### src/rtl/snake_collision_if.sv
// Bus between the video/game datapath and the snake collision controller.
// The master side drives the beam position, the per-pixel activity flags,
// the frame-end pulse and the start button. The slave side (the controller)
// returns the collision code, the game state, the score and the apple-respawn
// request.
//   x_pos, y_pos      beam column/row (BIT bits)
//   video_active      beam inside the visible area
//   frame_end         one-cycle pulse after the last visible pixel
//   head/body/apple_active  pixel flags, one cycle behind x_pos/y_pos
//   start             debounced start button (level)
//   collision         00 none, 01 fatal, 10 apple
//   game_state        00 IDLE, 01 PLAY, 11 GAME_OVER
//   score             apples collected in the current game
//   apple_respawn     one-cycle request for a new apple position
interface snake_collision_if #(
  parameter int BIT     = 10,
  parameter int SCORE_W = 8
);
  logic [BIT-1:0]     x_pos;
  logic [BIT-1:0]     y_pos;
  logic               video_active;
  logic               frame_end;
  logic               head_active;
  logic               body_active;
  logic               apple_active;
  logic               start;
  logic [1:0]         collision;
  logic [1:0]         game_state;
  logic [SCORE_W-1:0] score;
  logic               apple_respawn;

  modport master (
    output x_pos, y_pos, video_active, frame_end,
    output head_active, body_active, apple_active, start,
    input  collision, game_state, score, apple_respawn
  );

  modport slave (
    input  x_pos, y_pos, video_active, frame_end,
    input  head_active, body_active, apple_active, start,
    output collision, game_state, score, apple_respawn
  );
endinterface

### src/rtl/snake_collision_ctrl.sv
// Snake game collision detector and game state machine.
// Watches the snake head flag against the apple flag, the body flag and the
// playfield border during a frame, then at frame_end publishes a collision
// code (held for one frame), updates the score and advances the game state.
// Ports:
//   clk    system/pixel clock
//   reset  asynchronous, active-high reset of every register
//   bus    snake_collision_if slave modport (beam, flags, start in;
//          collision, game_state, score, apple_respawn out)
module snake_collision_ctrl #(
  parameter int BIT       = 10,
  parameter int H_RES     = 640,
  parameter int V_RES     = 480,
  parameter int BORDER    = 10,
  parameter int SCORE_W   = 8,
  parameter int GO_FRAMES = 60
) (
  input logic              clk,
  input logic              reset,
  snake_collision_if.slave bus
);

  localparam logic [BIT-1:0] X_LO = BIT'(BORDER);
  localparam logic [BIT-1:0] X_HI = BIT'(H_RES - BORDER);
  localparam logic [BIT-1:0] Y_LO = BIT'(BORDER);
  localparam logic [BIT-1:0] Y_HI = BIT'(V_RES - BORDER);

  localparam int             GO_W    = $clog2(GO_FRAMES + 1);
  localparam logic [GO_W-1:0] GO_DONE = GO_W'(GO_FRAMES);

  localparam logic [1:0] COL_NONE  = 2'b00;
  localparam logic [1:0] COL_FATAL = 2'b01;
  localparam logic [1:0] COL_APPLE = 2'b10;

  typedef enum logic [1:0] {
    ST_IDLE = 2'b00,
    ST_PLAY = 2'b01,
    ST_OVER = 2'b11
  } state_t;

  state_t             state_r;
  logic [BIT-1:0]     dx_r;
  logic [BIT-1:0]     dy_r;
  logic               dva_r;
  logic               start_d_r;
  logic               hit_apple_r;
  logic               hit_body_r;
  logic               hit_wall_r;
  logic [GO_W-1:0]    go_cnt_r;
  logic [1:0]         collision_r;
  logic [SCORE_W-1:0] score_r;
  logic               apple_respawn_r;

  logic start_edge_s;
  logic in_play_s;
  logic at_wall_s;
  logic set_apple_s;
  logic set_body_s;
  logic set_wall_s;
  logic fatal_s;
  logic apple_s;

  // Hit detection on the delayed beam position, plus frame-end verdicts that
  // fold in any hit raised on the frame_end cycle itself.
  always_comb begin
    start_edge_s = bus.start & ~start_d_r;
    in_play_s    = (state_r == ST_PLAY) & dva_r;
    at_wall_s    = (dx_r < X_LO) | (dx_r >= X_HI) | (dy_r < Y_LO) | (dy_r >= Y_HI);
    set_apple_s  = in_play_s & bus.head_active & bus.apple_active;
    set_body_s   = in_play_s & bus.head_active & bus.body_active;
    set_wall_s   = in_play_s & bus.head_active & at_wall_s;
    fatal_s      = hit_body_r | hit_wall_r | set_body_s | set_wall_s;
    apple_s      = hit_apple_r | set_apple_s;
  end

  // Alignment registers, sticky hit flags, game state machine and all outputs.
  always_ff @(posedge clk or posedge reset) begin
    if (reset) begin
      state_r         <= ST_IDLE;
      dx_r            <= '0;
      dy_r            <= '0;
      dva_r           <= 1'b0;
      start_d_r       <= 1'b0;
      hit_apple_r     <= 1'b0;
      hit_body_r      <= 1'b0;
      hit_wall_r      <= 1'b0;
      go_cnt_r        <= '0;
      collision_r     <= COL_NONE;
      score_r         <= '0;
      apple_respawn_r <= 1'b0;
    end else begin
      dx_r            <= bus.x_pos;
      dy_r            <= bus.y_pos;
      dva_r           <= bus.video_active;
      start_d_r       <= bus.start;
      apple_respawn_r <= 1'b0;

      // Flags collect over one frame and are consumed at its end.
      if (bus.frame_end) begin
        hit_apple_r <= 1'b0;
        hit_body_r  <= 1'b0;
        hit_wall_r  <= 1'b0;
      end else begin
        hit_apple_r <= hit_apple_r | set_apple_s;
        hit_body_r  <= hit_body_r | set_body_s;
        hit_wall_r  <= hit_wall_r | set_wall_s;
      end

      case (state_r)
        ST_IDLE: begin
          if (bus.frame_end) begin
            collision_r <= COL_NONE;
          end
          if (start_edge_s) begin
            state_r <= ST_PLAY;
            score_r <= '0;
          end
        end
        ST_PLAY: begin
          if (bus.frame_end) begin
            if (fatal_s) begin
              // A fatal hit overrides an apple taken in the same frame.
              collision_r <= COL_FATAL;
              state_r     <= ST_OVER;
              go_cnt_r    <= '0;
            end else if (apple_s) begin
              collision_r     <= COL_APPLE;
              apple_respawn_r <= 1'b1;
              if (score_r != {SCORE_W{1'b1}}) begin
                score_r <= score_r + SCORE_W'(1);
              end
            end else begin
              collision_r <= COL_NONE;
            end
          end
        end
        ST_OVER: begin
          if (bus.frame_end) begin
            collision_r <= COL_NONE;
            if (go_cnt_r != GO_DONE) begin
              go_cnt_r <= go_cnt_r + GO_W'(1);
            end
          end
          // Early edges are simply lost: the edge only exists for one cycle.
          if (start_edge_s && (go_cnt_r == GO_DONE)) begin
            state_r <= ST_IDLE;
          end
        end
        default: begin
          state_r     <= ST_IDLE;
          collision_r <= COL_NONE;
        end
      endcase
    end
  end

  assign bus.collision     = collision_r;
  assign bus.game_state    = state_r;
  assign bus.score         = score_r;
  assign bus.apple_respawn = apple_respawn_r;

endmodule
### src/flat_wrapper.sv
// flat-port wrapper written by rule: the top's interface ports become plain ports
module snake_collision_ctrl_flat 
#(
  parameter int BIT       = 10,
  parameter int H_RES     = 640,
  parameter int V_RES     = 480,
  parameter int BORDER    = 10,
  parameter int SCORE_W   = 8,
  parameter int GO_FRAMES = 60
)
  (clk, reset, bus_x_pos, bus_y_pos, bus_video_active, bus_frame_end, bus_head_active, bus_body_active, bus_apple_active, bus_start, bus_collision, bus_game_state, bus_score, bus_apple_respawn);
  snake_collision_if #(.BIT(BIT), .SCORE_W(SCORE_W)) bus_i ();
  input logic clk;
  input logic reset;
  input wire logic [$bits(bus_i.x_pos)-1:0] bus_x_pos;
  input wire logic [$bits(bus_i.y_pos)-1:0] bus_y_pos;
  input wire logic [$bits(bus_i.video_active)-1:0] bus_video_active;
  input wire logic [$bits(bus_i.frame_end)-1:0] bus_frame_end;
  input wire logic [$bits(bus_i.head_active)-1:0] bus_head_active;
  input wire logic [$bits(bus_i.body_active)-1:0] bus_body_active;
  input wire logic [$bits(bus_i.apple_active)-1:0] bus_apple_active;
  input wire logic [$bits(bus_i.start)-1:0] bus_start;
  output wire logic [$bits(bus_i.collision)-1:0] bus_collision;
  output wire logic [$bits(bus_i.game_state)-1:0] bus_game_state;
  output wire logic [$bits(bus_i.score)-1:0] bus_score;
  output wire logic [$bits(bus_i.apple_respawn)-1:0] bus_apple_respawn;
  assign bus_i.x_pos = bus_x_pos;
  assign bus_i.y_pos = bus_y_pos;
  assign bus_i.video_active = bus_video_active;
  assign bus_i.frame_end = bus_frame_end;
  assign bus_i.head_active = bus_head_active;
  assign bus_i.body_active = bus_body_active;
  assign bus_i.apple_active = bus_apple_active;
  assign bus_i.start = bus_start;
  assign bus_collision = bus_i.collision;
  assign bus_game_state = bus_i.game_state;
  assign bus_score = bus_i.score;
  assign bus_apple_respawn = bus_i.apple_respawn;
  snake_collision_ctrl #(.BIT(BIT), .H_RES(H_RES), .V_RES(V_RES), .BORDER(BORDER), .SCORE_W(SCORE_W), .GO_FRAMES(GO_FRAMES)) u_core (.clk(clk), .reset(reset), .bus(bus_i));
endmodule
### config.mk
export PLATFORM = asap7
export DESIGN_NAME = snake_collision_ctrl_flat
export DESIGN_NICKNAME = d
export VERILOG_FILES = /design/src/rtl/snake_collision_if.sv /design/src/rtl/snake_collision_ctrl.sv /design/src/flat_wrapper.sv
export SDC_FILE = /design/constraint.sdc
export NUM_CORES = 1
export LEC_CHECK = 0
export BUFFER_PORTS_ARGS = -buffer_cell BUFx4_ASAP7_75t_R
export CAP_MARGIN = 20
export CORE_MARGIN = 2
export CORE_UTILIZATION = 50
export CORNER = TC
export CTS_CLUSTER_DIAMETER = 30
export DETAILED_ROUTE_END_ITERATION = 6
export PLACE_DENSITY = 0.87
export SLEW_MARGIN = 30
export SYNTH_ARGS = -nofsm -noshare
export SYNTH_HDL_FRONTEND = slang
export SYNTH_SLANG_ARGS = --single-unit
### constraint.sdc
# times in ps, capacitances in fF
create_clock -name clk -period 260 [get_ports clk]
set_clock_uncertainty 10 [all_clocks]
set_input_delay 13 -clock clk [delete_from_list [all_inputs] [get_ports clk]]
set_output_delay 13 -clock clk [all_outputs]
set_load 2 [all_outputs]
Word level (Yosys, flattened, before mapping)
Cells that the tools add are included.
{ "word_totals": {"regBits": 44, "latchBits": 0, "ramBits": 0, "romBits": 0, "out_inout_bits": 13, "elab_cells": 86, "n_memories": 0} }
{ "op_classes": {"add_sub_neg": 2, "multipliers": 0, "div_mod_pow": 0, "order_cmp": 4, "n_eq_ne": 15, "shifts": 0, "muxes": 28, "bitwise_logic": 16, "reduce_logical": 9} }
{ "op_table": {"columns": ["cell", "n"], "rows": [
  ["two-way mux 8 bit", 5],
  ["two-way mux 6 bit", 4],
  ["less-than comparator 10 x 4 -> 1 bit (second input constant)", 2],
  ["two-way mux 2 bit", 8],
  ["case mux 8 bit (2 select lines)", 1],
  ["!= test 2 x 1 -> 1 bit (second input constant)", 6],
  ["case mux 6 bit (2 select lines)", 1],
  ["greater-or-equal comparator 10 bit (second input constant)", 1],
  ["greater-or-equal comparator 10 x 9 -> 1 bit (second input constant)", 1],
  ["OR 1 bit", 9],
  ["adder 8 x 1 -> 8 bit (second input constant)", 1],
  ["!= test 2 bit (second input constant)", 4],
  ["!= test 8 bit (second input constant)", 1],
  ["two-way mux 1 bit", 7],
  ["adder 6 x 1 -> 6 bit (second input constant)", 1],
  ["bitwise AND 1 bit", 6],
  ["equality test 6 bit (second input constant)", 1],
  ["!= test 6 bit (second input constant)", 1],
  ["case mux 2 bit (3 select lines)", 1],
  ["AND reduction 6 bit", 1],
  ["AND reduction 5 bit", 1],
  ["case mux 2 bit (2 select lines)", 1],
  ["AND reduction 4 bit", 1],
  ["nonzero test 2 bit", 2],
  ["7 further kinds", 7]
]} }

Logic depth before layout (Yosys ltp)
Gate-level depths: netlist of the first run.
{ "logic_depth": {"depth_word": 9, "depth_mapped": 6, "ltp_nobuf": 6} }

Worst setup path before layout of the first run
No wires, ideal clock.
{ "synth_timing": {"path_type": "flip-flop to flip-flop", "start": "register u_core.score_r[3], in the netlist u_core.bus.score[3]", "end": "register u_core.score_r[2], in the netlist u_core.bus.score[2]", "arrival_ps": 264.7, "slack_ps": -35.4, "stages_incl_launch_ff": 7, "n_path_buf": 0, "period_less_slack_ps": 295.4, "path_cell_list": "DFFASRHQNx1 -> OR5x1 -> OR3x1 -> OAI22x1 -> OR3x1 -> OA211x2 -> AO221x2"} }
{ "synth_between": {"elab_chain_cells": 3} }
{ "synth_rtl": {"columns": ["item", "line", "text"], "rows": [
  ["start: declaration", "snake_collision_ctrl.sv:51", "logic [SCORE_W-1:0] score_r;"],
  ["start signal: assignment", "snake_collision_ctrl.sv:130", "score_r <= score_r + SCORE_W'(1);"],
  ["!= test 8 bit", "snake_collision_ctrl.sv:129", "if (score_r != {SCORE_W{1'b1}}) begin"],
  ["!= test 2 bit (no line)", null, null],
  ["AND reduction 6 bit (no line)", null, null]
]} }
Every way passes these cells.
A chain may end at the register's enable or synchronous reset.

Final worst setup path of the first run
{ "layout_timing": {"start": "register u_core.dy_r[5]", "end": "register u_core.go_cnt_r[1]"} }
{ "layout_between": {"elab_chain_cells": 7} }
{ "layout_rtl": {"columns": ["item", "line", "text"], "rows": [
  ["start: declaration", "snake_collision_ctrl.sv:43", "logic [BIT-1:0] dy_r;"],
  ["start signal: assignment", "snake_collision_ctrl.sv:93", "dy_r <= bus.y_pos;"],
  ["less-than comparator 10 x 4 -> 1 bit", "snake_collision_ctrl.sv:68", "at_wall_s = (dx_r < X_LO) | (dx_r >= X_HI) | (dy_r < Y_LO) | (dy_r >= Y_HI);"],
  ["OR 1 bit", "snake_collision_ctrl.sv:68", null],
  ["OR 1 bit (*)", "snake_collision_ctrl.sv:68", null],
  ["bitwise AND 1 bit (*)", "snake_collision_ctrl.sv:71", "set_wall_s = in_play_s & bus.head_active & at_wall_s;"],
  ["OR 1 bit (*)", "snake_collision_ctrl.sv:72", "fatal_s = hit_body_r | hit_wall_r | set_body_s | set_wall_s;"],
  ["!= test 2 x 1 -> 1 bit (no line) (*)", null, null],
  ["AND reduction 5 bit (no line) (*)", null, null],
  ["end signal: assignment", "snake_collision_ctrl.sv:141", "go_cnt_r <= go_cnt_r + GO_W'(1);"],
  ["end: declaration", "snake_collision_ctrl.sv:49", "logic [GO_W-1:0] go_cnt_r;"]
]} }
Every way passes the cells marked *; elsewhere a longest branch is shown, timed or not.

==> reports/metrics.yaml, run 1 <==
grtUsagem3: 0.1710
grt_max_degree: 29
peakVddDrop_uv: 3764
cp_cell_sequence: "OA211x2 > OR5x1 > AO21x1 > AND3x2 > AO21x2 > AO221x2"
die_h_um: 11.72
ant_nets: 0
nets: 418
portBuffers: 38
ys_seq_area_frac: 0.5342
grt_pass1_vias: 2686
crit_path_end_kind: "flop"
rsz0062_at_grt: "yes"
avgSynthCellArea_um2: 0.1552
hold_viol_final: 0
drive_gt1_frac: 0.5090
firstDrtPassIters: 4
die_w_um: 11.72
max_freq_mhz: 3271
slowest_stage: "DFFASRHQNx1"
slew_headroom: 0.6210
worst_slew_pin_slew_ps: 121.3
criticalPathCategory: "flop to flop"
num_antenna_cells: 0
period_minus_slack_ps: 305.7
yosysWarnings: 1
drv_slew: 0
viasPerCell: 6.391
cp-start-kind: "flop"
finalInstanceArea_um2: 46.74
initial_core_util: 0.5141
track_usage: 0.07590
insertion_delay_ps: 56
fill_cells: 219
pin_count: 41
h-tree-depth: 2
routedWlPerCell_um: 1.937
top_usage_layer: "M3"
grt_pass1_wl_um: 1327
numCtsBuffers: 5
cts_tree: "built"
grt-ovfl-total: 0
cap_violations: 0
synth_cell_types: 31
clock-root-buffer: "BUFx2"
wirelength_um: 866
netlist_area_um2: 29.80
vias: 2857
grtUsagem2: 0.1417
p_leak_nw: 39.07
p_per_area_nw_per_um2: 12120
cp_max_fo: 6
cts_buffer_depth: 2
clk_pin_slew_ps: 41
status: "finished, violations left"
timing.hold.ws_ps: 4.448
period_share: 1.176
rows: 28
clock-sinks: 42
netlist_instances: 192
dp.final_hpwl_um: 506.9
violations: "setup timing"
critPathTopFamily: "compound AO/OA/AOI/OAI gates"
coreArea_um2: 57.97
setup_viol: 18
area_growth_pct: 56.85
ys_seq_elements: 42
timing.critical_path.slowest_cell_delay_ps: 68
dieArea_um2: 137.4
drc: 0
m4_usage: 0.01928
arrival_ps: 346
fin_ws_ps: -45.70
crit_buf_inv: 0
gp_congestion: 0.5835
drt-initial-drc-count: 115
hold_path_class: "input pin to flop"
required_ps: 300
place_ws_ps: -33.74
dpl_cell_area_um2: 39.73
[layout make-up]
class	instances	area [um2]	area share
Multi-Input combinational cell	118	12.45	0.2664
Clock buffer	8	0.8165	0.01747
Timing Repair Buffer	153	12.85	0.2748
Inverter	28	1.239	0.02651
Sequential cell	42	15.92	0.3406
Tie cell	42	1.837	0.03930
Tap cell	56	1.633	0.03493
[metal layers]
| metal | vias to the layer above | wire length (um) |
|---|---|---|
| M7 | - | 0 |
| M6 | 0 | 0 |
| M5 | 0 | 52 |
| M4 | 41 | 106 |
| M3 | 269 | 467 |
| M2 | 1495 | 240 |
| M1 | 1052 | - |
[report_power, final]
part | switching [mW] | leakage (nW) | internal, mW
Combinational | 0.119 | 30.7 | 0.132
Clock | 0.0620 | 0.955 | 0.0522
Sequential | 0.0186 | 7.46 | 0.183
[through the flow]
| step | power (mW) | utilization | setup TNS, ps | instances |
|---|---|---|---|---|
| after CTS | 0.5544 | 0.8001 | -462.1 | 442 |
| after detailed placement | 0.4238 | 0.6854 | -378.9 | 355 |
| final | 0.5666 | 0.8063 | -669.3 | 447 |
| after floorplan | 0.3467 | - | -228.3 | 233 |
| after global routing | 0.5806 | 0.8063 | -710.7 | 447 |
| after global placement | 0.4211 | 0.6854 | -329.2 | 355 |
[cells by family after synthesis]
kind of cell	synth area share
buffers and inverters	0.04843
DFF	0.5342
other	0.001468
AOI/OAI and AO/OA	0.1952
and+or+nand+nor	0.2206
[timing repair]
item	CTS	global route
gates resized for setup	1	0
hold buffers	78	5
setup buffers	1	0
endpoints found under the hold margin	41	5
pin swaps	9	4
setup endpoints to repair	18	18
[flip-flops by register name, indices dropped and copies added, names as in the netlist]
name,flops
u_core.hit_apple_r,1
u_core.bus.apple_respawn,1
u_core.go_cnt_r,6
u_core.dx_r,9
u_core.dy_r,9
u_core.start_d_r,1
u_core.hit_body_r,1
u_core.bus.collision,2
u_core.bus.score,8
u_core.bus.game_state,2
u_core.dva_r,1
u_core.hit_wall_r,1
[final timing paths]
kind / from / end / slack, ps / depth (start not counted)
setup / recovery: u_core.dy_r[5] / u_core.go_cnt_r[1] / -46 / 6
hold reg to reg: u_core.bus.score[7] / u_core.bus.score[7] / 65 / 1
setup reg to reg: u_core.dy_r[5] / u_core.go_cnt_r[1] / -46 / 6
max in group asynchronous: reset / u_core.bus.score[3] / 142 / 5
hold / removal: bus_y_pos[1] / u_core.dy_r[1] / 4 / 4
min in group asynchronous: reset / u_core.dy_r[2] / 9 / 4
[cell usage after synthesis, drive strengths merged]
cell type,instances,area (um2)
OAI22,1,0.1458
AND3,10,0.8894
AOI22,1,0.1458
OAI21,6,0.6998
TIEHI,1,0.04374
AND4,10,1.064
AO32,4,0.4666
AND5,3,0.3499
INV,28,1.225
AO21,15,1.327
AND2,10,0.8748
OR5,3,0.3499
OA21,6,0.6124
BUF,3,0.2187
OR4,7,0.7290
NAND2,3,0.2624
NAND3,2,0.3208
AOI21,4,0.4666
OA211,7,0.8165
AO221,6,0.9185
OR2,4,0.3499
OA31,1,0.2187
OR3,9,0.7873
NOR2,5,0.4374
DFFASRHQN,42,15.92
NOR3,1,0.1604
[worst min-delay path, cell delays in order]
cell and delay, ps:
BUFx2 15, BUFx2 18, BUFx4 24, BUFx2 19
[cell usage in the layout, fill, tap and decap left out, types with 2 or more instances in the layout]
| master | netlist | layout |
|---|---|---|
| AND2x2 | 10 | 9 |
| AND3x1 | 9 | 9 |
| AND4x1 | 7 | 7 |
| AND4x2 | 3 | 3 |
| AND5x1 | 3 | 3 |
| AO21x1 | 14 | 14 |
| AO221x1 | 3 | 3 |
| AO221x2 | 3 | 3 |
| AO32x1 | 4 | 4 |
| AOI21x1 | 4 | 4 |
| BUFx2 | 3 | 89 |
| BUFx3 | 0 | 30 |
| BUFx4 | 0 | 38 |
| BUFx6f | 0 | 2 |
| DFFASRHQNx1 | 42 | 42 |
| INVx1 | 28 | 27 |
| NAND2x1 | 3 | 3 |
| NAND3x1 | 2 | 2 |
| NOR2x1 | 5 | 5 |
| OA211x2 | 7 | 7 |
| OA21x2 | 6 | 6 |
| OAI21x1 | 6 | 6 |
| OR2x2 | 4 | 4 |
| OR3x1 | 9 | 9 |
| OR4x1 | 6 | 6 |
| OR5x1 | 3 | 3 |
| TIEHIx1 | 1 | 42 |
No activity file was read; power rests on OpenSTA's default activity.
==> run 2, diff against run 1 <==
--- a/config.mk
+++ b/config.mk
@@ -13,6 +13,7 @@
 export CTS_CLUSTER_DIAMETER = 30
 export DETAILED_ROUTE_END_ITERATION = 6
 export PLACE_DENSITY = 0.87
+export RECOVER_POWER = 100
 export SLEW_MARGIN = 30
 export SYNTH_ARGS = -nofsm -noshare
 export SYNTH_HDL_FRONTEND = slang
==> reports/metrics.yaml, run 2 (synthesized netlist as in run 1, its figures left out) <==
critPathTopFamily: "compound AO/OA/AOI/OAI gates"  # unchanged
die_w_um: 11.72  # unchanged
p_per_area_nw_per_um2: 12120  # about the same
cts_tree: "built"  # unchanged
wirelength_um: 868  # was 866 um
cap_violations: 0  # unchanged
h-tree-depth: 2  # unchanged
most-common-layout-cells: "BUFx2, DFFASRHQNx1, TIEHIx1"  # unchanged
clock-sinks: 42  # unchanged
violations: "setup timing"  # unchanged
final_common_cell: "BUFx2"  # unchanged
area_growth_pct: 56.26  # was 56.85%
drt-initial-drc-count: 116  # was 115
grt_max_degree: 29  # unchanged
track_usage: 0.07590  # unchanged
finalPower_mw: 0.5644  # was 0.5666 mW
rsz0062_at_grt: "yes"  # unchanged
ant_nets: 0  # unchanged
dieArea_um2: 137.4  # unchanged
fin_ws_ps: -46.46  # was -45.70 ps
clk_pin_slew_ps: 42  # was 41 ps
fill_cells: 223  # was 219
cp_max_fo: 6  # unchanged
grt_pass1_wl_um: 1327  # unchanged
clock-root-buffer: "BUFx2"  # unchanged
die_h_um: 11.72  # unchanged
arrival_ps: 346  # about the same
gp_congestion: 0.5835  # unchanged
period_minus_slack_ps: 306.5  # was 305.7 ps
hold_viol_final: 0  # unchanged
firstDrtPassIters: 4  # unchanged
drive_gt1_frac: 0.5064  # was 0.5090
criticalPathCategory: "flop to flop"  # unchanged
peakVddDrop_uv: 3728  # was 3764 uV
rows: 28  # unchanged
required_ps: 300  # about the same
m3_length_um: 462  # was 467 um
wl_m4_um: 106  # unchanged
drc: 0  # unchanged
seq_area_um2: 15.92  # unchanged
worst_slew_pin_slew_ps: 125.9  # was 121.3 ps
grt-ovfl-total: 0  # unchanged
placed_cells: 355  # unchanged
insertion_delay_ps: 57  # was 56 ps
slew_headroom: 0.6066  # was 0.6210
period_share: 1.179  # was 1.176
routedWlPerCell_um: 1.942  # was 1.937 um
p_leak_nw: 38.51  # was 39.07 nW
cp_cell_sequence: "OA211x2 > OR5x1 > AO21x1 > AND3x2 > AO21x2 > AO221x2"  # unchanged
vias: 2929  # was 2857
wl_m2_um: 244  # was 240 um
crit_buf_inv: 0  # unchanged
viasPerCell: 6.553  # was 6.391
drv_slew: 0  # unchanged
coreArea_um2: 57.97  # unchanged
timing.critical_path.slowest_cell_delay_ps: 69  # was 68 ps
layout.cells.non_filler: 447  # unchanged
numCtsBuffers: 5  # unchanged
portBuffers: 38  # unchanged
setup_viol: 18  # unchanged
timing.hold.ws_ps: 4.541  # was 4.448 ps
multi_input_area_um2: 12.45  # unchanged
status: "finished, violations left"  # unchanged
cp-start-kind: "flop"  # unchanged
cts_buffer_depth: 2  # unchanged
nets: 418  # unchanged
dp.final_hpwl_um: 506.9  # unchanged
initial_core_util: 0.5141  # unchanged
pin_count: 41  # unchanged
hold_path_class: "input pin to flop"  # unchanged
grt_pass1_vias: 2686  # unchanged
setup_tns_ps: -674.4  # was -669.3 ps
place_ws_ps: -33.74  # unchanged
num_antenna_cells: 0  # unchanged
crit_path_end_kind: "flop"  # unchanged
max_freq_mhz: 3263  # was 3271 MHz
slowest_stage: "DFFASRHQNx1"  # unchanged
## run 2: cell types whose count changed in the layout (fill, tap and decap cells not counted)
cell	before	now
BUFx2	89	96
BUFx3	30	24
BUFx6f	2	1
INVx1	27	28
INVx2	1	0
## run 2: worst register-to-register path: cells and delay by family, from the launching register on
family / cells / stage delay, ps
AO/OA/AOI/OAI: 4 / 142
AND/OR/NAND/NOR: 2 / 80
flip-flops: 1 / 69
## run 2: per-layer routing
| layer | up-vias | track usage | part of all wire |
|---|---|---|---|
| M1 | 1052 | - | - |
| M5 | 0 | 0.03452 | 0.061 |
| M2 | 1535 | 0.1417 | 0.28 |
| M3 | 291 | 0.1710 | 0.53 |
| M7 | - | 0 | 0 |
| M4 | 51 | 0.01928 | 0.12 |
| M6 | 0 | 0 | 0 |
## run 2: cell type report
class	instances	share of cell area
repair buffers	153	0.2724
clock buffers	8	0.01753
tie cells	42	0.03945
flip-flops and latches	42	0.3419
multi-input cells	118	0.2674
inverters	28	0.02630
well taps	56	0.03507
## run 2: per-stage QoR
stage	instance area (um2)	util
after floorplan	31.62	-
after CTS	46.38	0.8001
final	46.57	0.8033
after global routing	46.57	0.8033
after global placement	39.73	0.6854
after detailed placement	39.73	0.6854
## run 2: final timing paths
| kind | end | cells after the start | start | slack [ps] |
|---|---|---|---|---|
| setup / recovery | u_core.go_cnt_r[1] | 6 | u_core.dy_r[5] | -46 |
| hold / removal | u_core.dy_r[1] | 4 | bus_y_pos[1] | 5 |
| setup reg to reg | u_core.go_cnt_r[1] | 6 | u_core.dy_r[5] | -46 |
| hold reg to reg | u_core.bus.score[7] | 1 | u_core.bus.score[7] | 66 |
| max in group asynchronous | u_core.start_d_r | 5 | reset | 110 |
| min in group asynchronous | u_core.dy_r[2] | 4 | reset | 7 |
## run 2: power breakdown
group | leakage [nW] | internal (mW) | switching, mW | total [mW]
Combinational | 30.1 | 0.130 | 0.119 | 0.250
Sequential | 7.46 | 0.183 | 0.0188 | 0.201
Clock | 0.955 | 0.0522 | 0.0613 | 0.114
Total | 38.5 | 0.365 | 0.199 | 0.564
## run 2: what timing repair did
item | in CTS | in global routing
hold buffers | 78 | 5
resized for setup | 1 | 0
hold endpoints to repair | 41 | 5
pin swaps | 9 | 4
setup buffers | 1 | 0
cloned | 0 | 0
setup endpoints to repair | 18 | 18
